===== config.mk =====
export PLATFORM = ihp-sg13g2
export DESIGN_NAME = led_pattern_ctrl
export DESIGN_NICKNAME = d
export VERILOG_FILES = /design/src/rtl/led_pattern_pkg.sv /design/src/rtl/led_step_timer.sv /design/src/rtl/led_pattern_ctrl.sv
export SDC_FILE = /design/constraint.sdc
export NUM_CORES = 1
export LEC_CHECK = 0
export BUFFER_PORTS_ARGS = -buffer_cell sg13g2_buf_2
export CORE_MARGIN = 20
export CORE_UTILIZATION = 30
export DETAILED_ROUTE_END_ITERATION = 10
export PLACE_DENSITY = 0.45
export SETUP_SLACK_MARGIN = 0.1
export SYNTH_ARGS = -nofsm -noshare
export SYNTH_HDL_FRONTEND = slang
export SYNTH_SLANG_ARGS = --single-unit

===== constraint.sdc =====
create_clock -name clk -period 2.3 [get_ports clk]
set_input_delay 0.23 -clock clk [delete_from_list [all_inputs] [get_ports clk]]
set_output_delay 0.23 -clock clk [all_outputs]
set_load 0.005 [all_outputs]

===== src/rtl/led_pattern_pkg.sv =====
// Shared definitions for the LED pattern controller: register map,
// animation mode encodings, FSM states and bounce direction values.
package led_pattern_pkg;

  // Avalon-MM word addresses
  localparam logic [2:0] ADDR_CTRL    = 3'd0;
  localparam logic [2:0] ADDR_PATTERN = 3'd1;
  localparam logic [2:0] ADDR_PERIOD  = 3'd2;
  localparam logic [2:0] ADDR_LEDSTAT = 3'd3;
  localparam logic [2:0] ADDR_STEPCNT = 3'd4;

  // CTRL[2:1] animation mode
  typedef enum logic [1:0] {
    MODE_STATIC = 2'd0,
    MODE_BLINK  = 2'd1,
    MODE_ROTATE = 2'd2,
    MODE_BOUNCE = 2'd3
  } led_mode_t;

  // Controller FSM: IDLE while CTRL.EN=0, RUN while CTRL.EN=1
  typedef enum logic {
    ST_IDLE = 1'b0,
    ST_RUN  = 1'b1
  } led_state_t;

  // Bounce direction
  localparam logic DIR_LEFT  = 1'b0;
  localparam logic DIR_RIGHT = 1'b1;

  localparam int STEPCNT_W = 16;

endpackage


===== src/rtl/led_step_timer.sv =====
// Step prescaler: counts 0..P-1 (P = period, period 0 behaves as 1) while
// enabled and pulses tick for one cycle on the terminal count. A clear
// restarts the count and suppresses any tick in that cycle.
module led_step_timer #(
  parameter int PERIOD_W = 26
) (
  input  logic                clk,
  input  logic                reset_n,
  input  logic                enable,
  input  logic                clear,
  input  logic [PERIOD_W-1:0] period,
  output logic                tick
);

  logic [PERIOD_W-1:0] count;
  logic [PERIOD_W-1:0] last;
  logic                at_last;

  // Terminal count; >= keeps the counter bounded if PERIOD shrinks mid-count
  assign last    = (period == '0) ? '0 : period - PERIOD_W'(1);
  assign at_last = (count >= last);
  assign tick    = enable && !clear && at_last;

  // Prescaler: held at 0 when disabled or cleared, wraps after the terminal count
  always_ff @(posedge clk or negedge reset_n) begin
    if (!reset_n) begin
      count <= '0;
    end else if (clear || !enable || at_last) begin
      count <= '0;
    end else begin
      count <= count + PERIOD_W'(1);
    end
  end

endmodule


===== src/rtl/led_pattern_ctrl.sv =====
// Avalon-MM LED pattern controller. Software loads a pattern, step period
// and mode; in RUN the working register is animated once per step tick.
// Bus handshake: a write is accepted in any cycle with chipselect && write;
// a read is taken with chipselect && read && !write and its data appears on
// readdata the following cycle; readdata is 0 in every other cycle.
module led_pattern_ctrl
  import led_pattern_pkg::*;
#(
  parameter int NUM_LEDS = 10,
  parameter int PERIOD_W = 26
) (
  input  logic                clk,
  input  logic                reset_n,
  input  logic [2:0]          address,
  input  logic                chipselect,
  input  logic                read,
  input  logic                write,
  input  logic [31:0]         writedata,
  output logic [31:0]         readdata,
  output logic [NUM_LEDS-1:0] led_out
);

  led_state_t          state, state_nxt;
  led_mode_t           mode, mode_nxt;
  logic [NUM_LEDS-1:0] pattern, pattern_src;
  logic [PERIOD_W-1:0] period;
  logic [NUM_LEDS-1:0] work, work_nxt, led_nxt;
  logic                phase, phase_nxt;
  logic                dir, dir_nxt;
  logic [STEPCNT_W-1:0] stepcnt;
  logic [31:0]         rd_mux;
  logic                wr_en, rd_en, ctrl_wr, pat_wr, per_wr, cnt_clr, reload;
  logic                run, tick;
  logic                unused_wdata;

  // Upper writedata bits beyond the register widths are intentionally dropped
  assign unused_wdata = ^writedata;

  // Bus decode; a simultaneous read and write counts only as a write
  assign wr_en   = chipselect && write;
  assign rd_en   = chipselect && read && !write;
  assign ctrl_wr = wr_en && (address == ADDR_CTRL);
  assign pat_wr  = wr_en && (address == ADDR_PATTERN);
  assign per_wr  = wr_en && (address == ADDR_PERIOD);
  assign cnt_clr = wr_en && (address == ADDR_STEPCNT);
  assign reload  = ctrl_wr || pat_wr;

  assign run         = (state == ST_RUN);
  assign pattern_src = pat_wr ? writedata[NUM_LEDS-1:0] : pattern;
  assign mode_nxt    = ctrl_wr ? led_mode_t'(writedata[2:1]) : mode;

  // A reload clears the prescaler, which also discards a coincident tick
  led_step_timer #(.PERIOD_W(PERIOD_W)) u_timer (
    .clk     (clk),
    .reset_n (reset_n),
    .enable  (run),
    .clear   (reload),
    .period  (period),
    .tick    (tick)
  );

  // FSM state register
  always_ff @(posedge clk or negedge reset_n) begin
    if (!reset_n) state <= ST_IDLE;
    else          state <= state_nxt;
  end

  // FSM next state: follows EN of each CTRL write
  always_comb begin
    state_nxt = state;
    if (ctrl_wr) state_nxt = writedata[0] ? ST_RUN : ST_IDLE;
  end

  // FSM output: LED drive for the next cycle, dark in IDLE and blink-off phase
  always_comb begin
    led_nxt = '0;
    if (state_nxt == ST_RUN && !(mode_nxt == MODE_BLINK && phase_nxt))
      led_nxt = work_nxt;
  end

  // Working-register animation: reload wins over a tick
  always_comb begin
    work_nxt  = work;
    phase_nxt = phase;
    dir_nxt   = dir;
    if (reload) begin
      work_nxt  = pattern_src;
      phase_nxt = 1'b0;
      dir_nxt   = DIR_LEFT;
    end else if (tick) begin
      case (mode)
        MODE_STATIC: ;
        MODE_BLINK:  phase_nxt = ~phase;
        MODE_ROTATE: work_nxt = (work << 1) | (work >> (NUM_LEDS - 1));
        MODE_BOUNCE: begin
          if (dir == DIR_LEFT) begin
            if (work[NUM_LEDS-1]) begin
              dir_nxt  = DIR_RIGHT;
              work_nxt = work >> 1;
            end else begin
              work_nxt = work << 1;
            end
          end else begin
            if (work[0]) begin
              dir_nxt  = DIR_LEFT;
              work_nxt = work << 1;
            end else begin
              work_nxt = work >> 1;
            end
          end
        end
        default: ;
      endcase
    end
  end

  // Software-visible registers, animation state and registered LED drive
  always_ff @(posedge clk or negedge reset_n) begin
    if (!reset_n) begin
      mode    <= MODE_STATIC;
      pattern <= '0;
      period  <= '0;
      work    <= '0;
      phase   <= 1'b0;
      dir     <= DIR_LEFT;
      led_out <= '0;
    end else begin
      mode    <= mode_nxt;
      if (pat_wr) pattern <= writedata[NUM_LEDS-1:0];
      if (per_wr) period  <= writedata[PERIOD_W-1:0];
      work    <= work_nxt;
      phase   <= phase_nxt;
      dir     <= dir_nxt;
      led_out <= led_nxt;
    end
  end

  // Step counter: write-to-clear beats a coincident tick
  always_ff @(posedge clk or negedge reset_n) begin
    if (!reset_n)     stepcnt <= '0;
    else if (cnt_clr) stepcnt <= '0;
    else if (tick)    stepcnt <= stepcnt + STEPCNT_W'(1);
  end

  // Read mux; unmapped addresses return 0
  always_comb begin
    rd_mux = '0;
    case (address)
      ADDR_CTRL:    rd_mux = {29'd0, mode, run};
      ADDR_PATTERN: rd_mux = 32'(pattern);
      ADDR_PERIOD:  rd_mux = 32'(period);
      ADDR_LEDSTAT: rd_mux = 32'(led_out);
      ADDR_STEPCNT: rd_mux = 32'(stepcnt);
      default:      rd_mux = '0;
    endcase
  end

  // Registered read data, zero outside the cycle after an accepted read
  always_ff @(posedge clk or negedge reset_n) begin
    if (!reset_n) readdata <= '0;
    else          readdata <= rd_en ? rd_mux : '0;
  end

endmodule


==> run_results.csv, run 1 <==
group,metric,value,unit
global_route,grt_overflow,0,
timing,rsz0062_at_grt,"yes",
setup_path,path_buf_inv,6,
placement,globalplace.congestion,0.484,
drt,drt_iter0_drc,215,
global_route,antenna_found_initial,0,
drt,viasPerCell,6.05,
drt,drcViolationCount,0,
die,dieArea,66300,sq um
timing,fin_ws,-30.4,ps
setup_path,crit_arrival,2570,ps
timing,drv_fanout,1,
outcome,status,"finished, violations left",
cts,cts-buffers-inserted,49,
global_route,metal4_usage,0.329,%
drt,antenna_left,0,
pwr,power.density,423,nW/um^2
setup_path,worstSetupEndpointType,"flip-flop",
setup_path,path_cells,"nor3_2 -> buf_2 -> and4_2 -> buf_8 -> buf_8 -> nand3_1 -> a221oi_1 -> a21oi_2 -> nor4_2 -> a221oi_1 -> buf_2 -> buf_2 -> o21ai_1 -> nand3_1 -> buf_8 -> a21oi_2",
cts,clk_pin_slew,20,ps
pwr,p_leak,1.88,uW
die,initial_core_util,30.9,%
timing,worst_clock_skew,6.12,ps
global_route,grt_pass1_wl,47300,um
setup_path,slowest_delay,220,ps
synth,synth.distinct_cells,36,
global_route,grt_pass1_vias,6890,
synth,synth-xor-area-share,3.07,%
setup_path,worstSetupPathType,"reg2reg",
global_route,grt_usage,6.24,%
cts,insertion_delay,370,ps
cells_and_area,layout_common_cells,"buf_1, dfrbpq_1, buf_2, nand2_1, nor2_1",
setup_path,startpoint_type,"flip-flop",
cts,htree_levels,5,
timing,max_freq,0.429,GHz
outcome,failed_checks,"fanout limit, setup timing",
die,die_w,257,um
timing,relSlewSlack,74.6,%
drt,first_pass_iters,4,
cells_and_area,final_util,38.3,%
synth,seq_area_frac_synth,44.5,%
timing,finalHoldViolCount,0,
cells_and_area,drive_gt1_share,20.4,%
die,taps,0,
cts,cts_buffer_depth,3,
setup_path,worstPathMaxFanout,8,
drt,wl_per_cell,28.1,um
placement,io_buffers,69,
cells_and_area,finalNetCount,1148,
global_route,use_metal2,15.3,%
setup_path,crit_family,"compound AO/OA/AOI/OAI gates",
cells_and_area,area_growth,23.9,%
timing,setup_viol,8,
die,rows,56,
synth,synthCells,896,
timing,worst_pin_slew,637,ps
flow_run,drv_cap,0,
timing,period_needed,2330,ps
cells_and_area,antenna_cells,0,
cts,cts-root-buf,"buf_8",
cts,cts_num_sinks,129,
synth,syn_area_per_cell,15.8,sq um
global_route,use_metal3,9.90,%
pwr,p_total,7440,uW
synth,synth_area,14200,sq um
synth,synth-simple-area-share,25.2,%
timing,worst_hold_slack,33.0,ps
die,io-pin-count,82,
placement,dp_hpwl,24100,um
setup_path,crit_slowest_cell,"a221oi_1",
min_path,hp-class,"in2reg",
timing,finalCritPeriodShare,101,%
setup_path,required,2540,ps
synth,synth_compound_area_share,10.8,%
die,die_y,257,um
global_route,top_usage_layer,"Metal2",
drt,finalWirelength,31200,um
global_route,grt_max_degree,17,
cells_and_area,final_common_cell,"buf_1",
synth,ys_seq_elements,129,
synth,synth_comb_area_leader,"simple AND/OR/NAND/NOR gates",
drt,vias,6694,
synth,ys_warn_count,1,
die,core-area,45900,sq um
cts,cts_tree,"built",
synth,synth_mux_area_share,8.44,%
pwr,ir_drop,4.90,mV
timing,maxSlewViolCount,0,
==> through the flow <==
step / area [sq um] / instances / setup TNS [ps] / setup slack (ps)
after floorplan: 14200 / 901 / 0 / 245
after global placement: 15200 / 1025 / -2790 / -140
after detailed placement: 15200 / 1025 / -2090 / -127
after CTS: 17300 / 1096 / -350 / -40.7
after global routing: 17600 / 1107 / -9670 / -195
final: 17600 / 1107 / -130 / -30.4
==> worst register-to-register path: stages, from the launching register on <==
cell and delay (ps):
dfrbpq_1 180, nor3_2 140, buf_2 120, and4_2 200, buf_8 90, buf_8 70
nand3_1 80, a221oi_1 220, a21oi_2 130, nor4_2 100, a221oi_1 110, buf_2 120
buf_2 80, o21ai_1 190, nand3_1 170, buf_8 140, a21oi_2 70
==> registers in the layout, indices dropped and copies added, names as in the netlist <==
| signal | cells |
|---|---|
| period | 26 |
| readdata | 26 |
| stepcnt | 16 |
| run | 1 |
| work | 10 |
| mode | 2 |
| led_out | 10 |
| u_timer.count | 26 |
| pattern | 10 |
| dir | 1 |
| phase | 1 |
==> what timing repair did <==
action                                  CTS  global route
endpoints found under the setup margin   61            64
setup buffers                            19            11
pin swaps                                43            32
endpoints found under the hold margin     2             0
resized for setup                        46            30
cloned                                    0             0
hold buffers                              2             0
==> kinds of logic (layout without fill, tap and decap cells) <==
logic type	Yosys count	count (layout)
compound gates	149	149
xor+xnor	30	30
buf+inv	132	338
flops	129	129
mux	66	66
other cells	1	6
simple gates	389	389
==> report_power, final <==
part	internal, uW	switching, uW
Clock	2060	839
Sequential	3370	149
Combinational	451	566
==> cell usage after synthesis (all sizes together) <==
library cell  count  area (sq um)
nand2b           12           109
and2             28           254
and3             15           191
or4               4          58.1
and4              6          87.1
a221oi           12           174
or2              12           109
a21o             10           127
o21ai            48           435
buf              98           934
a21oi            50           486
a22oi            29           315
nand2            80           581
tielo             1          7.26
inv              34           185
nand3            28           254
xnor2            22           319
nor2b            35           318
xor2              8           116
or3               6          76.2
nand3b           10           127
mux2             66          1200
nor4             14           185
nand4            25           272
dfrbpq          129          6320
nor3             41           408
nor2             73           541
==> per-layer routing <==
layer | routed length, um | share of wire (%) | vias to the layer above
Metal4 | 831 | 2.7 | 0
Metal5 | 0 | 0 | -
Metal1 | - | - | 3604
Metal2 | 17100 | 55 | 2992
Metal3 | 13300 | 43 | 98
==> final timing paths <==
| check | from | to | slack, ps | depth (start not counted) |
|---|---|---|---|---|
| min in group asynchronous | reset_n | period[4] | 280 | 2 |
| worst min-delay path | writedata[24] | period[24] | 30 | 3 |
| worst max-delay path | period[7] | led_out[3] | -30 | 16 |
| worst min register to register | period[21] | readdata[21] | 320 | 1 |
| worst max register to register | period[7] | led_out[3] | -30 | 16 |
| max in group asynchronous | reset_n | period[2] | 1510 | 4 |
==> layout make-up <==
type	count	area, sq um
Clock buffer	49	1500
Clock inverter	1	5.44
Sequential cell	129	6330
Fill cell	2920	28300
Multi-Input combinational cell	634	6990
Timing Repair Buffer	254	2520
Tie cell	6	43.5
Inverter	34	185
(Power assumes the default switching activity.)
==> run 2, diff against run 1 <==
--- a/config.mk
+++ b/config.mk
@@ -7,10 +7,11 @@
 export LEC_CHECK = 0
 export BUFFER_PORTS_ARGS = -buffer_cell sg13g2_buf_2
 export CORE_MARGIN = 20
-export CORE_UTILIZATION = 30
+export CORE_UTILIZATION = 55
 export DETAILED_ROUTE_END_ITERATION = 10
-export PLACE_DENSITY = 0.45
+export PLACE_DENSITY = 0.75
 export SETUP_SLACK_MARGIN = 0.1
+export SLEW_MARGIN = 25
 export SYNTH_ARGS = -nofsm -noshare
 export SYNTH_HDL_FRONTEND = slang
 export SYNTH_SLANG_ARGS = --single-unit
==> constraint.sdc (replaced) <==
create_clock -name clk -period 2.49 [get_ports clk]
set_input_delay 0.249 -clock clk [delete_from_list [all_inputs] [get_ports clk]]
set_output_delay 0.249 -clock clk [all_outputs]
set_load 0.005 [all_outputs]
==> run 2 against run 1 <==
Effect of this change:
- the run ends with fanout limit unresolved
- global-route usage rose by 3.0 points
- sequential share of layout area grew 2.7 points
- via count is 0.78% higher
- highest routed layer is now Metal5
==> run_results.csv, run 2 (same netlist as run 1, synthesis figures left out) <==
group,metric,value,unit
cells_and_area,drive_gt1_share,16.7,%
die,initial_core_util,57.1,%
min_path,hp-class,"in2reg",
cts,hold_buffers,0,
placement,io_buffers,69,
cells_and_area,final_common_cell,"dfrbpq_1",
timing,maxSlewViolCount,0,
die,io-pin-count,82,
placement,globalplace.congestion,0.498,
drt,drcViolationCount,0,
setup_path,required,2730,ps
global_route,grt_usage,9.29,%
setup_path,reg2reg_from,"period[3]",
cts,htree_levels,5,
outcome,status,"finished, violations left",
setup_path,critPathLaunch,"period[3]",
setup_path,worstSetupEndpointType,"flip-flop",
timing,drv_fanout,1,
timing,rsz0062_at_grt,"yes",
cells_and_area,final_area,16400,sq um
setup_path,startpoint_type,"flip-flop",
timing,relSlewSlack,83.5,%
timing,finalSetupTns,0,ps
setup_path,reg2regPathDepth,14,
global_route,grt_pass1_vias,6733,
die,die_y,201,um
placement,dp.cells,959,
cts,cts_num_sinks,129,
global_route,grt_pass1_wl,43700,um
drt,finalWirelength,28000,um
setup_path,crit_slowest_cell,"dfrbpq_1",
drt,first_pass_iters,4,
pwr,p_total,6780,uW
placement,dp_hpwl,20800,um
flow_run,drv_cap,0,
cells_and_area,layout_common_cells,"dfrbpq_1, buf_1, buf_2, nand2_1, nor2_1",
cts,cts_tree,"built",
cts,insertion_delay,370,ps
setup_path,worstSetupPathType,"reg2reg",
setup_path,worstPathMaxFanout,8,
drt,drt_iter0_drc,332,
timing,max_freq,0.440,GHz
cells_and_area,nFillCells,1206,
setup_path,crit_arrival,2510,ps
timing,finalHoldViolCount,0,
die,dieArea,40200,sq um
pwr,power.density,415,nW/um^2
cells_and_area,finalNetCount,1070,
die,die_w,201,um
timing,worst_clock_skew,9.05,ps
drt,wl_per_cell,27.2,um
cells_and_area,finalNonFillerCells,1029,
setup_path,slowest_delay,240,ps
pwr,ir_drop,8.90,mV
cells_and_area,area_growth,15.3,%
die,rows,41,
setup_path,reg2reg_setup_slack,210,ps
die,core-area,24800,sq um
drt,viasPerCell,6.56,
timing,setup_viol,0,
cts,clk_pin_slew,20,ps
setup_path,crit_end,"led_out[7]",
cells_and_area,antenna_cells,0,
global_route,grt_overflow,0,
cts,cts-root-buf,"buf_8",
setup_path,r2r_end,"led_out[7]",
timing,period_needed,2280,ps
cts,cts_buffer_depth,3,
timing,finalCritPeriodShare,91.4,%
outcome,failed_checks,"fanout limit",
cts,cts-buffers-inserted,49,
global_route,antenna_found_initial,0,
setup_path,path_cells,"nor2_2 -> nand4_1 -> buf_4 -> o21ai_1 -> a21o_1 -> nand4_1 -> nor4_1 -> a221oi_1 -> buf_2 -> o21ai_1 -> buf_8 -> buf_4 -> mux2_1 -> a21oi_2",
cells_and_area,top_regs,"period (26), readdata (26), u_timer.count (26)",
die,taps,0,
timing,worst_hold_slack,44.7,ps
pwr,p_leak,0.639,uW
drt,antenna_left,0,
global_route,grt_max_degree,17,
placement,place_area,14600,sq um
timing,worst_pin_slew,415,ps
drt,vias,6746,
-- run 2: routing by layer --
layer   wire length, um  global-route usage, %  vias up
Metal5                7                      0        -
Metal4             1160                  0.122        2
Metal3            12500                   14.8      171
Metal2            14300                   23.2     3127
Metal1                -                      -     3446
-- run 2: worst min path at each step --
stage	start	to	slack (ps)	depth (start not counted)
floorplan	stepcnt[3]	readdata[3]	300	2
global placement	work[1]	led_out[1]	320	2
detailed placement	work[1]	led_out[1]	330	2
CTS	writedata[13]	period[13]	30	3
global route	writedata[12]	period[12]	30	3
finish	writedata[13]	period[13]	40	3
-- run 2: critical path, delay by kind of cell, from the launching register on --
kind / cells / cell delay (ps)
DFF: 1 / 240
AOI/OAI and AO/OA: 5 / 610
buffers and inverters: 4 / 490
muxes: 1 / 190
and+or+nand+nor: 4 / 630
-- run 2: final cells by class --
class / count / area [sq um] / area share, %
multi-input cells: 634 / 6770 / 41.4
flip-flops and latches: 129 / 6340 / 38.7
repair buffers: 176 / 1510 / 9.24
clock buffers: 49 / 1500 / 9.19
inverters: 34 / 185 / 1.13
tie cells: 6 / 43.5 / 0.266
clock inverters: 1 / 5.44 / 0.0333
-- run 2: power by group --
part           switching (uW)  internal (uW)  total [uW]
Sequential                170           3120        3290
Clock                     773           1900        2670
Combinational             462            356         818
-- run 2: through the flow --
stage | worst slack [ps] | utilization [%]
final | 215 | 65.8
after CTS | 102 | 65.0
after detailed placement | 48.7 | 58.8
after global placement | 73.2 | 58.8
after global routing | 81.4 | 65.8
after floorplan | 435 | -
-- run 2: timing repair --
item	4_1_cts	5_1_grt
pin swaps	2	22
endpoints found under the setup margin	23	61
setup buffers	4	16
gates resized for setup	2	25
==> run 3, diff against run 2 <==
--- a/config.mk
+++ b/config.mk
@@ -8,9 +8,10 @@
 export BUFFER_PORTS_ARGS = -buffer_cell sg13g2_buf_2
 export CORE_MARGIN = 20
 export CORE_UTILIZATION = 55
+export CTS_CLUSTER_SIZE = 5
 export DETAILED_ROUTE_END_ITERATION = 10
 export PLACE_DENSITY = 0.75
-export SETUP_SLACK_MARGIN = 0.1
+export SETUP_SLACK_MARGIN = 0.3
 export SLEW_MARGIN = 25
 export SYNTH_ARGS = -nofsm -noshare
 export SYNTH_HDL_FRONTEND = slang
==> run 3 against run 2 <==
Effect of this change:
- the flow still finishes with violations (fanout limit)
- die area is the same
- clock-buffer cell count stayed put
- maximum frequency is 1.2% higher
- register-to-register slack better by 30 ps
- routed wire length up 3.2%
- first-iteration DRC count increased by 11%
- worst setup slack improved by 27 ps
- non-clock buffer count grew 34
- power up 1.1%
- sequential share of layout area down 1.6 points
- clock power barely moved
- critical path type unchanged
- critical endpoint unchanged
- largest cell class unchanged
- highest routed layer unchanged
==> run_results.csv, run 3 (same netlist as run 1, synthesis figures left out) <==
group,metric,value,unit
setup_path,worstPathMaxFanout,6,
cts,cts_num_sinks,129,
cells_and_area,area_growth,20.2,%
placement,dp_slack,48.7,ps
timing,worst_clock_skew,9.16,ps
cts,cts_buffer_depth,3,
placement,globalplace.congestion,0.498,
die,taps,0,
cells_and_area,finalNonFillerCells,1063,
pwr,sw_frac_of_total,21.1,%
cts,insertion_delay,370,ps
placement,dp.cells,959,
timing,period_needed,2250,ps
drt,first_pass_iters,4,
pwr,ir_drop,7.63,mV
placement,io_buffers,69,
cts,cts-buffers-inserted,49,
cells_and_area,finalNetCount,1104,
cells_and_area,layout_common_cells,"dfrbpq_1, buf_1, buf_2, nand2_1, nor2_1",
timing,finalCritPeriodShare,90.3,%
timing,worst_pin_slew,403,ps
cells_and_area,antenna_cells,0,
pwr,combPwrFrac,13.2,%
placement,dp_hpwl,20800,um
timing,rsz0062_at_grt,"yes",
setup_path,worstSetupPathType,"reg2reg",
die,core-area,24800,sq um
global_route,grt_usage,9.47,%
cells_and_area,drive_gt1_share,19.7,%
pwr,power.density,402,nW/um^2
pwr,p_int,5410,uW
drt,drcViolationCount,0,
global_route,antenna_found_initial,0,
setup_path,crit_slowest_cell,"or4_1",
timing,finalHoldViolCount,0,
flow_run,drv_cap,0,
cells_and_area,final_common_cell,"dfrbpq_1",
setup_path,crit_family,"simple AND/OR/NAND/NOR gates",
global_route,grt_max_degree,17,
cells_and_area,top_regs,"period (26), readdata (26), u_timer.count (26)",
setup_path,worstSetupEndpointType,"flip-flop",
cts,htree_levels,5,
cts,clk_pin_slew,20,ps
drt,wl_per_cell,27.2,um
timing,relSlewSlack,83.9,%
timing,fin_ws,242,ps
pwr,clock_power_share,39.0,%
timing,max_freq,0.445,GHz
drt,antenna_left,0,
setup_path,crit_arrival,2490,ps
die,die_y,201,um
min_path,hp-class,"in2reg",
timing,drv_fanout,1,
die,initial_core_util,57.1,%
cts,cts-root-buf,"buf_8",
timing,setup_viol,0,
setup_path,path_cells,"or4_1 -> buf_2 -> nor4_2 -> nand3b_1 -> mux2_1 -> o21ai_1 -> or3_1 -> a221oi_1 -> buf_2 -> o21ai_1 -> buf_8 -> buf_16 -> mux2_1 -> a21oi_2",
setup_path,startpoint_type,"flip-flop",
die,die_w,201,um
outcome,status,"finished, violations left",
drt,wl_metal2,14900,um
global_route,grt_overflow,0,
timing,finalSetupTns,0,ps
setup_path,path_buf_inv,4,
global_route,grt_pass1_vias,6888,
setup_path,slowest_delay,270,ps
outcome,failed_checks,"fanout limit",
global_route,grt_pass1_wl,44500,um
pwr,p_total,6860,uW
drt,drt_iter0_drc,370,
pwr,power_switching,1440,uW
pwr,seq_power_share,47.8,%
drt,vias,6989,
die,io-pin-count,82,
cts,cts_tree,"built",
cts,hold_buffers,0,
die,rows,41,
drt,viasPerCell,6.57,
die,dieArea,40200,sq um
setup_path,required,2730,ps
pwr,p_leak,0.614,uW
drt,wl_metal3,12700,um
drt,finalWirelength,28900,um
timing,maxSlewViolCount,0,
drt,route.metal4.wl,1260,um
-- run 3: area by class of cell --
type	count	area [sq um]
Fill cell	1146	7790
Multi-Input combinational cell	634	6950
Sequential cell	129	6340
Timing Repair Buffer	210	2020
Clock buffer	49	1500
Inverter	34	185
Tie cell	6	43.5
Clock inverter	1	5.44
-- run 3: worst reg2reg max path, stage delays in order (launching register included) --
cell and delay (ps):
dfrbpq_2 200, or4_1 270, buf_2 110, nor4_2 150, nand3b_1 170, mux2_1 160, o21ai_1 150, or3_1 150
a221oi_1 60, buf_2 120, o21ai_1 140, buf_8 130, buf_16 80, mux2_1 180, a21oi_2 70
-- run 3: per-stage QoR --
step	hold WS, ps	cell area, sq um	utilization [%]
2_1_floorplan	300	14200	-
3_3_place_gp	321	14600	58.8
3_5_place_dp	328	14600	58.8
4_1_cts	26.5	16600	66.6
5_1_grt	27.0	17100	68.7
6_report	46.3	17100	68.7
-- run 3: final timing paths --
check	from	to	slack (ps)	depth (start not counted)
max in group asynchronous	reset_n	u_timer.count[23]	1620	4
worst max register to register	period[12]	led_out[7]	240	14
worst max-delay path	period[12]	led_out[7]	240	14
worst min-delay path	writedata[12]	period[12]	50	3
worst min register to register	pattern[3]	pattern[3]	330	1
min in group asynchronous	reset_n	u_timer.count[6]	150	1
-- run 3: power by group through the flow --
stage,sequential (uW),clock (uW),combinational (uW)
after floorplan,3180,0,685
after global placement,3290,0,766
after detailed placement,3300,0,785
after CTS,3280,2690,842
after global routing,3300,2800,993
final,3280,2680,902
-- run 3: repair_timing --
action / 4_1_cts / 5_1_grt
setup buffers: 39 / 15
setup endpoints to repair: 62 / 64
gates resized for setup: 35 / 48
pin swaps: 30 / 30
-- run 3: routing by layer --
| layer | global-route usage [%] | part of all wire [%] |
|---|---|---|
| Metal2 | 23.7 | 51 |
| Metal3 | 15.0 | 44 |
| Metal4 | 0.211 | 4.4 |
| Metal5 | 0 | 0.12 |
